<file path="src/rtl/mmio_timer_array.sv">
// Multi-channel memory-mapped timer: shared prescaler tick, per-channel counter with
// compare match, one-shot or auto-reload, sticky pending flag and a combined irq.
module mmio_timer_array #(
    parameter int NUM_CH    = 4,
    parameter int CNT_WIDTH = 32,
    parameter int PRESCALE  = 50
) (
    input  logic        clock,
    input  logic        reset,
    input  logic        sel,
    input  logic        we,
    input  logic        re,
    input  logic [31:0] addr,
    input  logic [31:0] din,
    output logic [31:0] dout,
    output logic        irq
);

    localparam int PS_W = (PRESCALE > 1) ? $clog2(PRESCALE) : 1;
    localparam logic [PS_W-1:0]      PS_LAST = PS_W'(PRESCALE - 1);
    localparam logic [PS_W-1:0]      PS_ONE  = PS_W'(1);
    localparam logic [CNT_WIDTH-1:0] CNT_ONE = CNT_WIDTH'(1);

    localparam logic [1:0] REG_CTRL    = 2'd0;
    localparam logic [1:0] REG_COUNT   = 2'd1;
    localparam logic [1:0] REG_COMPARE = 2'd2;
    localparam logic [1:0] REG_STATUS  = 2'd3;

    logic [PS_W-1:0]   prescale_reg;
    logic              tick;
    logic [3:0]        ch_sel;
    logic [1:0]        reg_sel;
    logic              wr_en;
    logic [NUM_CH-1:0] pending_vec;
    logic [NUM_CH-1:0] irq_en_vec;
    logic [31:0]       ch_rd [NUM_CH];
    logic [31:0]       rd_data;
    logic              unused_bits;

    assign ch_sel      = addr[7:4];
    assign reg_sel     = addr[3:2];
    assign wr_en       = sel & we;
    assign tick        = (prescale_reg == PS_LAST);
    assign unused_bits = ^{addr[31:8], addr[1:0], din};

    always_ff @(posedge clock or posedge reset) begin
        if (reset) begin
            prescale_reg <= '0;
        end else if (tick) begin
            prescale_reg <= '0;
        end else begin
            prescale_reg <= prescale_reg + PS_ONE;
        end
    end

    generate
        for (genvar gi = 0; gi < NUM_CH; gi++) begin : g_ch
            logic                 en_reg;
            logic                 autoreload_reg;
            logic                 irq_en_reg;
            logic                 pending_reg;
            logic [CNT_WIDTH-1:0] count_reg;
            logic [CNT_WIDTH-1:0] compare_reg;
            logic                 hit;
            logic                 match;

            assign hit   = wr_en && (ch_sel == 4'(gi));
            assign match = tick && en_reg && (count_reg == compare_reg);

            // Later assignments win: a match beats a clear, a bus write beats the tick update.
            always_ff @(posedge clock or posedge reset) begin
                if (reset) begin
                    en_reg         <= 1'b0;
                    autoreload_reg <= 1'b0;
                    irq_en_reg     <= 1'b0;
                    pending_reg    <= 1'b0;
                    count_reg      <= '0;
                    compare_reg    <= '0;
                end else begin
                    if (hit && reg_sel == REG_STATUS && din[0]) begin
                        pending_reg <= 1'b0;
                    end
                    if (match) begin
                        pending_reg <= 1'b1;
                    end
                    if (tick && en_reg) begin
                        if (match) begin
                            count_reg <= '0;
                            en_reg    <= autoreload_reg;
                        end else begin
                            count_reg <= count_reg + CNT_ONE;
                        end
                    end
                    if (hit && reg_sel == REG_CTRL) begin
                        en_reg         <= din[0];
                        autoreload_reg <= din[1];
                        irq_en_reg     <= din[2];
                    end
                    if (hit && reg_sel == REG_COUNT) begin
                        count_reg <= din[CNT_WIDTH-1:0];
                    end
                    if (hit && reg_sel == REG_COMPARE) begin
                        compare_reg <= din[CNT_WIDTH-1:0];
                    end
                end
            end

            assign ch_rd[gi] = (reg_sel == REG_CTRL)    ? {29'd0, irq_en_reg, autoreload_reg, en_reg} :
                               (reg_sel == REG_COUNT)   ? 32'(count_reg) :
                               (reg_sel == REG_COMPARE) ? 32'(compare_reg) :
                                                          {31'd0, pending_reg};
            assign pending_vec[gi] = pending_reg;
            assign irq_en_vec[gi]  = irq_en_reg;
        end
    endgenerate

    // Channels beyond NUM_CH never match and read back as zero.
    always_comb begin
        rd_data = '0;
        for (int i = 0; i < NUM_CH; i++) begin
            if (ch_sel == 4'(i)) begin
                rd_data = ch_rd[i];
            end
        end
    end

    always_ff @(posedge clock or posedge reset) begin
        if (reset) begin
            dout <= '0;
            irq  <= 1'b0;
        end else begin
            if (sel && re) begin
                dout <= rd_data;
            end
            irq <= |(pending_vec & irq_en_vec);
        end
    end

endmodule

</file>
<file path="config.mk">
export PLATFORM = ihp-sg13g2
export DESIGN_NAME = mmio_timer_array
export DESIGN_NICKNAME = d
export VERILOG_FILES = /design/src/rtl/mmio_timer_array.sv
export SDC_FILE = /design/constraint.sdc
export NUM_CORES = 1
export LEC_CHECK = 0
export ABC_AREA = 1
export BUFFER_PORTS_ARGS = -buffer_cell sg13g2_buf_2
export CORE_UTILIZATION = 35
export DETAILED_ROUTE_END_ITERATION = 10
export GPL_TIMING_DRIVEN = 0
export SLEW_MARGIN = 5
export SYNTH_ARGS = -nofsm -noshare
export SYNTH_HDL_FRONTEND = slang
export SYNTH_SLANG_ARGS = --single-unit
</file>
<file path="constraint.sdc">
create_clock -name clock -period 16.4 [get_ports clock]
set_input_delay 1.64 -clock clock [delete_from_list [all_inputs] [get_ports clock]]
set_output_delay 1.64 -clock clock [all_outputs]
set_load 0.1 [all_outputs]
</file>
* Yosys cells after proc, flatten, opt, wreduce, memory -nomap -nowiden
Cells that the tools add are included.
** Cells by class
- Add/sub/neg operators :: 5
- Multiply operators :: 0
- Div/mod/pow operators :: 0
- $lt $le $gt $ge :: 0
- Equality and inequality tests :: 11
- Shifts and indexed selects :: 0
- Mux-type cells :: 49
- Bitwise logic cells :: 2
- Reduce and logical (&&, ||, !) cells :: 56
** Operators with widths (number)
- 2-to-1 mux 32 bit :: 28
- adder 32 x 1 -> 32 bit, second input constant :: 4
- equality test 32 bit :: 4
- logical AND 1 bit :: 33
- nonzero test 2 bit :: 16
- 2-to-1 mux 1 bit :: 20
- equality test 4 x 2 -> 1 bit, second input constant :: 2
- AND reduction 2 bit :: 4
- adder 6 x 1 -> 6 bit, second input constant :: 1
- equality test 6 bit, second input constant :: 1
- 2-to-1 mux 6 bit :: 1
- AND 4 bit :: 1
- equality test 2 bit, second input constant :: 2
- equality test 4 x 1 -> 1 bit, second input constant :: 1
- logical NOT 4 bit :: 1
- OR reduction 4 bit :: 1
- equality test 2 x 1 -> 1 bit, second input constant :: 1
- logical NOT 2 bit :: 1
- AND 1 bit :: 1
** Storage, ports and cells
- Register bits after elaboration :: 311
- Latch bits :: 0
- Bits in writable memories :: 0
- Memory bits (read-only) :: 0
- Input bits :: 69
- Output and inout bits :: 33
- Word-level logic and storage cells :: 150
- Memories kept :: 0

* Depth between registers and ports, before layout
Gate-level depths: netlist of the first run.
- Word-level depth :: 8
- Mapped depth :: 22
- Mapped depth without buffers :: 20

* Worst setup path before layout of the first run
Ideal clock, no wire load.
- Kind :: input to register
- From :: in addr[6]
- To :: reg g_ch[3].count_reg[26]
- Setup time :: 127 ps
- Arrival :: 2958 ps
- Required time :: 16273 ps
- Setup slack :: 13314 ps
- Stages :: 17
- Path buffers :: 3
- Cells stage by stage :: nor2_1 > inv_1 > nor3_1 > buf_1 > inv_1 > nor2_1 > nand2_1 > inv_1 > nor2_1 > buf_1 > inv_1 > nor2_1 > buf_2 > inv_1 > a21oi_1 > o21ai_1 > nand3_1
** On the way
- Cells in the longest elaborated chain, start to end :: 4
- Elaborated cells on any way between the ends :: 5
- Classes of those cells :: 1 x eq/ne; 1 x mux; 3 x reduce/logical
** RTL lines
- start, declared :: line 13 : input logic [31:0] addr,
- equality test 4 x 2 -> 1 bit (*) :: line 67 : assign hit = wr_en && (ch_sel == 4'(gi));
- logical AND 1 bit (*) :: line 67
- logical AND 1 bit (*) :: line 99 : if (hit && reg_sel == REG_COUNT) begin
- 2-to-1 mux 32 bit or nonzero test 2 bit (tied branches)
- end signal, assigned :: line 91 : count_reg <= count_reg + CNT_ONE;
- end signal, assigned :: line 100 : count_reg <= din[CNT_WIDTH-1:0];
- end, declared :: line 62 : logic [CNT_WIDTH-1:0] count_reg;
Every way passes the cells marked *; elsewhere a longest branch is shown, timed or not.
A chain may end at the register's enable or synchronous reset.

* Final worst setup path of the first run
- From :: in addr[6]
- To :: reg g_ch[3].count_reg[29]
Same word-level chain as after synthesis.

==> results of run 1 <==
[where the power goes]
group,switching [uW],internal [uW]
logic,167,77.2
clock network,236,435
registers,30.6,1100
[layout make-up]
| type | count | area [um^2] |
|---|---|---|
| Buffer | 267 | 2535 |
| Clock buffer | 49 | 2223 |
| Clock inverter | 1 | 5.443 |
| Fill cell | 5918 | 57220 |
| Inverter | 257 | 1413 |
| Multi-Input combinational cell | 1551 | 14300 |
| Sequential cell | 311 | 15240 |
| Timing Repair Buffer | 205 | 1569 |
[cells by family (layout without fill, tap and decap cells)]
family / after synthesis / after routing
buffers and inverters: 524 / 779
AOI/OAI and AO/OA: 613 / 613
muxes: 3 / 3
xor gates and xnor gates: 72 / 72
DFF: 311 / 311
and+or+nand+nor: 863 / 863
[worst paths after layout]
kind,start,end,slack (ps)
min reg2reg,prescale_reg[0]$_DFF_PP0_,prescale_reg[0]$_DFF_PP0_,270
max reg2reg,prescale_reg[2]$_DFF_PP0_,g_ch[1].count_reg[23]$_DFFE_PP0P_,13360
max,addr[6],g_ch[3].count_reg[29]$_DFFE_PP0P_,12420
max in group asynchronous,reset,dout[30]$_DFFE_PP0P_,13450
min,prescale_reg[0]$_DFF_PP0_,prescale_reg[0]$_DFF_PP0_,270
min in group asynchronous,reset,g_ch[0].count_reg[19]$_DFFE_PP0P_,1930
[metrics by stage]
stage / cells / area, um^2
final: 2641 / 37280
after global routing: 2641 / 37280
after CTS: 2641 / 37280
after detailed placement: 2591 / 35060
after global placement: 2431 / 33890
after floorplan: 2386 / 33490
[per-layer routing]
layer,wire length [um],vias to the layer above,part of all wire,global-route usage
Metal3,45640,1197,0.45,0.1754
Metal5,635,-,0.0063,0.001250
Metal1,-,8762,-,-
Metal4,11620,62,0.12,0.01487
Metal2,42870,8949,0.43,0.2466
[synth_stat cells (17+ instances only)]
master	instances	share of area
nand2_1	372	0.081
dfrbpq_1	311	0.46
o21ai_1	276	0.075
inv_1	251	0.041
a22oi_1	245	0.079
buf_1	197	0.043
nor2_1	194	0.042
nand3_1	103	0.028
a21oi_1	79	0.021
nor4_1	47	0.015
xnor2_1	43	0.019
nand2b_1	38	0.010
nand4_1	38	0.012
buf_2	30	0.0081
xor2_1	29	0.013
nor3_1	25	0.0068
buf_8	21	0.015
nor3_2	19	0.0093
buf_4	17	0.0074
==> results.cfg, run 1 <==
[run_status]
status = complete, no violations

[synth]
yosys.area_share.simple = 0.2133
synth_comb_area_leader = simple AND/OR/NAND/NOR gates
synth_xor_area_frac = 0.03122
ys_ff_latch = 311
yosysUniqueCellTypes = 33
seq_area_frac_synth = 0.4551
ys.flop_type = dfrbpq_1
synth_nets = 2455
synth-compound-area-share = 0.1809
mappedNetlistArea_um2 = 33490
synth_area_per_cell_um2 = 14.03
synthCells = 2386
synthMuxAreaShare = 0.001626
yosysWarningCount = 1

[die]
die_x_um = 344.3
taps = 0
fp.coreArea_um2 = 94500
core.rowCount = 81
die_y_um = 344.3
dieArea_um2 = 118600
pin_count = 102
initial_core_util = 0.3544

[final_layout]
fin_util = 0.3945
mostFrequentLayoutCell = nand2_1
area_delta_synth_final_pct = 11.34
mostFrequentLayoutCells = 372 x nand2_1, 357 x buf_1, 311 x dfrbpq_1, 276 x o21ai_1, 252 x inv_1
diodes = 0
drive_gt1_frac = 0.07497
layout.nets = 2710

[setup_path]
worst_path_largest_cell_delay_ps = 290
worstPathArrival_ps = 4120
critPathLaunchType = primary input
crit_path_end_kind = flip-flop
slowest_stage = nand2_1
cp_max_fo = 8
cp_num_cells = 19
crit_buf_inv = 11
cp_top_family = buffers and inverters
ff2ff_path_depth = 15
critPathRequiredTime_ps = 16540
path_cells = buf_2 -> nor2_1 -> inv_1 -> nor3_1 -> buf_1 -> inv_1 -> nor2_1 -> nand2_1 -> inv_1 -> nor2_1 -> buf_1 -> buf_1 -> inv_1 -> nor2_1 -> buf_2 -> buf_4 -> buf_1 -> nand3_1 -> nand3_1
crit_type = primary input to flip-flop

[power]
p_leak_uw = 3.759
cellPowerDensity_nw_per_um2 = 54.96
vdd_drop_max_uv = 1994
total_power_uw = 2049

[route]
num_vias = 18970
ant_nets = 0
routed_wl_um = 100800
drt_iter0_drc = 1923
vias_per_cell = 7.183
detail_route.wl_per_cell_um = 38.16
remaining_drc_errors = 0
drt_pre_antenna_iters = 5

[placed_design]
place_ws_ps = 12230
hpwl_um = 83160
port_buffers = 45
gp_congestion = 0.5409

[global_route]
grt_pass1_wl_um = 142100
overflow = 0
grtUsageTotal = 0.1077
antenna_found_initial = 0
grt_max_degree = 9
first_global_vias = 17810

[timing]
fin_crit_ps = 3979
slew_headroom = 0.8017
finalSetupViolCount = 0
hold_viol = 0
timing.hold.ws_ps = 266.4
final.setup_skew_ps = 9.899
fin_ws_ps = 12420
fmax_ghz = 0.2513
drv_slew = 0
fin_setup_tns_ps = 0
min_period_over_period = 0.2426
worstMarginPinSlew_ps = 497.3
rsz0062_at_grt = no
drv_fanout = 0

[clocking]
cts_hold_buf = 0
clkTransAtPathRegs_ps = 20
cts_tree = built
clock_sinks = 311
clock_path_buffers = 3
clock-root-buffer = buf_16
htreeDepth = 3
cts_inserted_buffers = 48
ctsResizeCount = 0
clk_latency_ps = 270
cts_setup_buffers = 0

[hold_path]
hp-class = flip-flop to flip-flop
holdPathStages = 1

[run]
cap_viol_max_count = 0
No activity file was read; power rests on OpenSTA's default activity.
==> run 2: changes to the inputs <==
ABC_AREA = 0   (was 1)
clock period = 4.1 ns   (was 16.4 ns; I/O delays follow)
==> run 2 against run 1 <==
  * Synthesized cell count grew 0.88%
  * First-iteration DRC count shrank 1.0%
  * Cell count grew 3.3%
  * Design area increased by 9.6%
  * Clock skew increased by 1.9 ps
  * Synthesized area up 9.2%
  * Clock-buffer cell count unchanged
  * Critical path depth shrank 7
  * Sequential share of layout area fell by 3.6 points
==> results.cfg, run 2 <==
[hold_path]
hp-class = flip-flop to flip-flop

[setup_path]
path_cells = buf_2 -> buf_2 -> buf_1 -> nor2_1 -> buf_2 -> buf_1 -> buf_2 -> buf_1 -> a22oi_1 -> nor2_1 -> nor4_1 -> o21ai_1
crit_type = primary input to flip-flop
crit_path_end_kind = flip-flop
critPathLaunchType = primary input
worst_path_largest_cell_delay_ps = 500
cp_max_fo = 8
crit_buf_inv = 7
worstPathArrival_ps = 2580
path_common_cell = buf_2
slowest_stage = nor4_1
reg2reg_slack_ps = 1660
cp_top_family = buffers and inverters
critPathRequiredTime_ps = 4230

[power]
total_power_uw = 7926
p_leak_uw = 4.157
cellPowerDensity_nw_per_um2 = 194.0
vdd_drop_max_uv = 6933

[run_status]
status = complete, no violations

[route]
detail_route.wl_per_cell_um = 41.62
metal2_length_um = 47400
num_vias = 20370
drt_iter0_drc = 1903
ant_nets = 0
remaining_drc_errors = 0
wl_metal4_um = 8574
dr_wl_metal3_um = 56080
drt_pre_antenna_iters = 5
vias_per_cell = 7.471
routed_wl_um = 113500

[global_route]
overflow = 0
grt_max_degree = 9
first_global_vias = 19960
grtUsageTotal = 0.1124
antenna_found_initial = 0
grt_pass1_wl_um = 160600

[timing]
finalSetupViolCount = 0
worstMarginPinSlew_ps = 630.3
rsz0062_at_grt = no
slew_headroom = 0.7486
drv_slew = 0
fin_crit_ps = 2444
min_period_over_period = 0.5960
hold_viol = 0
drv_fanout = 0
fmax_ghz = 0.4092
final.setup_skew_ps = 11.83

[final_layout]
drive_gt1_frac = 0.1397
final_cell_area_um2 = 40860
diodes = 0
layout.nets = 2796
area_delta_synth_final_pct = 11.74
mostFrequentLayoutCells = 331 x buf_1, 311 x dfrbpq_1, 265 x a22oi_1, 220 x o21ai_1, 218 x buf_2
mostFrequentLayoutCell = buf_1

[clocking]
cts_tree = built
clock-root-buffer = buf_16
cts_inserted_buffers = 48
clkTransAtPathRegs_ps = 20
htreeDepth = 3
ctsResizeCount = 0
clk_latency_ps = 280
cts_hold_buf = 0
clock_sinks = 311
clock_path_buffers = 3
cts_setup_buffers = 0

[die]
die_y_um = 358.2
core.rowCount = 85
fp.coreArea_um2 = 103600
initial_core_util = 0.3528
die_x_um = 358.2
dieArea_um2 = 128300
pin_count = 102
taps = 0

[synth]
synthTopCellsByCount = 311 x dfrbpq_1, 265 x a22oi_1, 220 x o21ai_1
yosysWarningCount = 1
yosysUniqueCellTypes = 33
ys_ff_latch = 311
synth_nets = 2476
mappedNetlistArea_um2 = 36570
synthMostInstantiatedCell = dfrbpq_1
seq_area_frac_synth = 0.4168
synth_top_cell_by_area = dfrbpq_1
ys.flop_type = dfrbpq_1
synthCells = 2407
synth_area_per_cell_um2 = 15.19
yosys-top-cells-area = dfrbpq_1 42%, a22oi_1 7.9%, o21ai_1 5.5%
synth_top_area_share = 0.4168

[placed_design]
port_buffers = 57
hpwl_um = 93830
gp_congestion = 0.5733
placed_area_um2 = 38630

[run]
cap_viol_max_count = 0
## run 2: cells by family (layout without fill, tap and decap cells)
group                     count (synthesis)  in the layout  share of synthesized area
DFF                                     311            311                     0.4168
and+or+nand+nor                         777            777                     0.1939
xor gates and xnor gates                140            140                    0.05559
buffers and inverters                   450            770                     0.1137
muxes                                    87             87                    0.04318
AOI/OAI and AO/OA                       642            642                     0.1770
## run 2: tightest hold or removal path: stages (launching register included)
cell and delay [ps]:
dfrbpq_1 170, nand2_1 30, o21ai_1 40
## run 2: final timing paths
check,from,end,cells after the start
max,addr[3],dout[30]$_DFFE_PP0P_,12
min,dout[25]$_DFFE_PP0P_,dout[25]$_DFFE_PP0P_,2
max reg2reg,g_ch[2].count_reg[6]$_DFFE_PP0P_,g_ch[2].count_reg[6]$_DFFE_PP0P_,12
min reg2reg,dout[25]$_DFFE_PP0P_,dout[25]$_DFFE_PP0P_,2
max in group asynchronous,reset,g_ch[0].compare_reg[8]$_DFFE_PP0P_,7
min in group asynchronous,reset,g_ch[3].count_reg[18]$_DFFE_PP0P_,4
## run 2: power breakdown
part | total, uW | switching [uW] | internal, uW
Clock | 2700 | 959 | 1740
Sequential | 4290 | 92.2 | 4190
Combinational | 935 | 610 | 324
Total | 7930 | 1660 | 6260
## run 2: layout make-up
class                   instances  area (um^2)
fillers                      6465        62780
multi-input cells            1646        17180
flip-flops and latches        311        15240
plain buffers                 367         3703
clock buffers                  49         2223
repair buffers                270         2063
inverters                      83        453.6
clock inverters                 1        5.443
## run 2: metal layers
metal | share of wire | global-route usage | vias up
Metal1 | - | - | 9335
Metal3 | 0.49 | 0.2031 | 1290
Metal4 | 0.076 | 0.006974 | 98
Metal2 | 0.42 | 0.2381 | 9650
Metal5 | 0.013 | 0.003353 | -
## run 2: metrics by stage
| stage | utilization | hold WS [ps] | setup TNS, ps | worst slack [ps] | instances |
|---|---|---|---|---|---|
| finish | 0.3943 | 281.8 | 0 | 1656 | 2727 |
| global route | 0.3943 | 282.5 | 0 | 1601 | 2727 |
| CTS | 0.3943 | 284.7 | 0 | 1738 | 2727 |
| floorplan | - | 272.1 | 0 | 834.5 | 2407 |
| detailed placement | 0.3728 | 277.3 | 0 | 1514 | 2677 |
| global placement | 0.3578 | 274.9 | -123010 | -571.1 | 2464 |
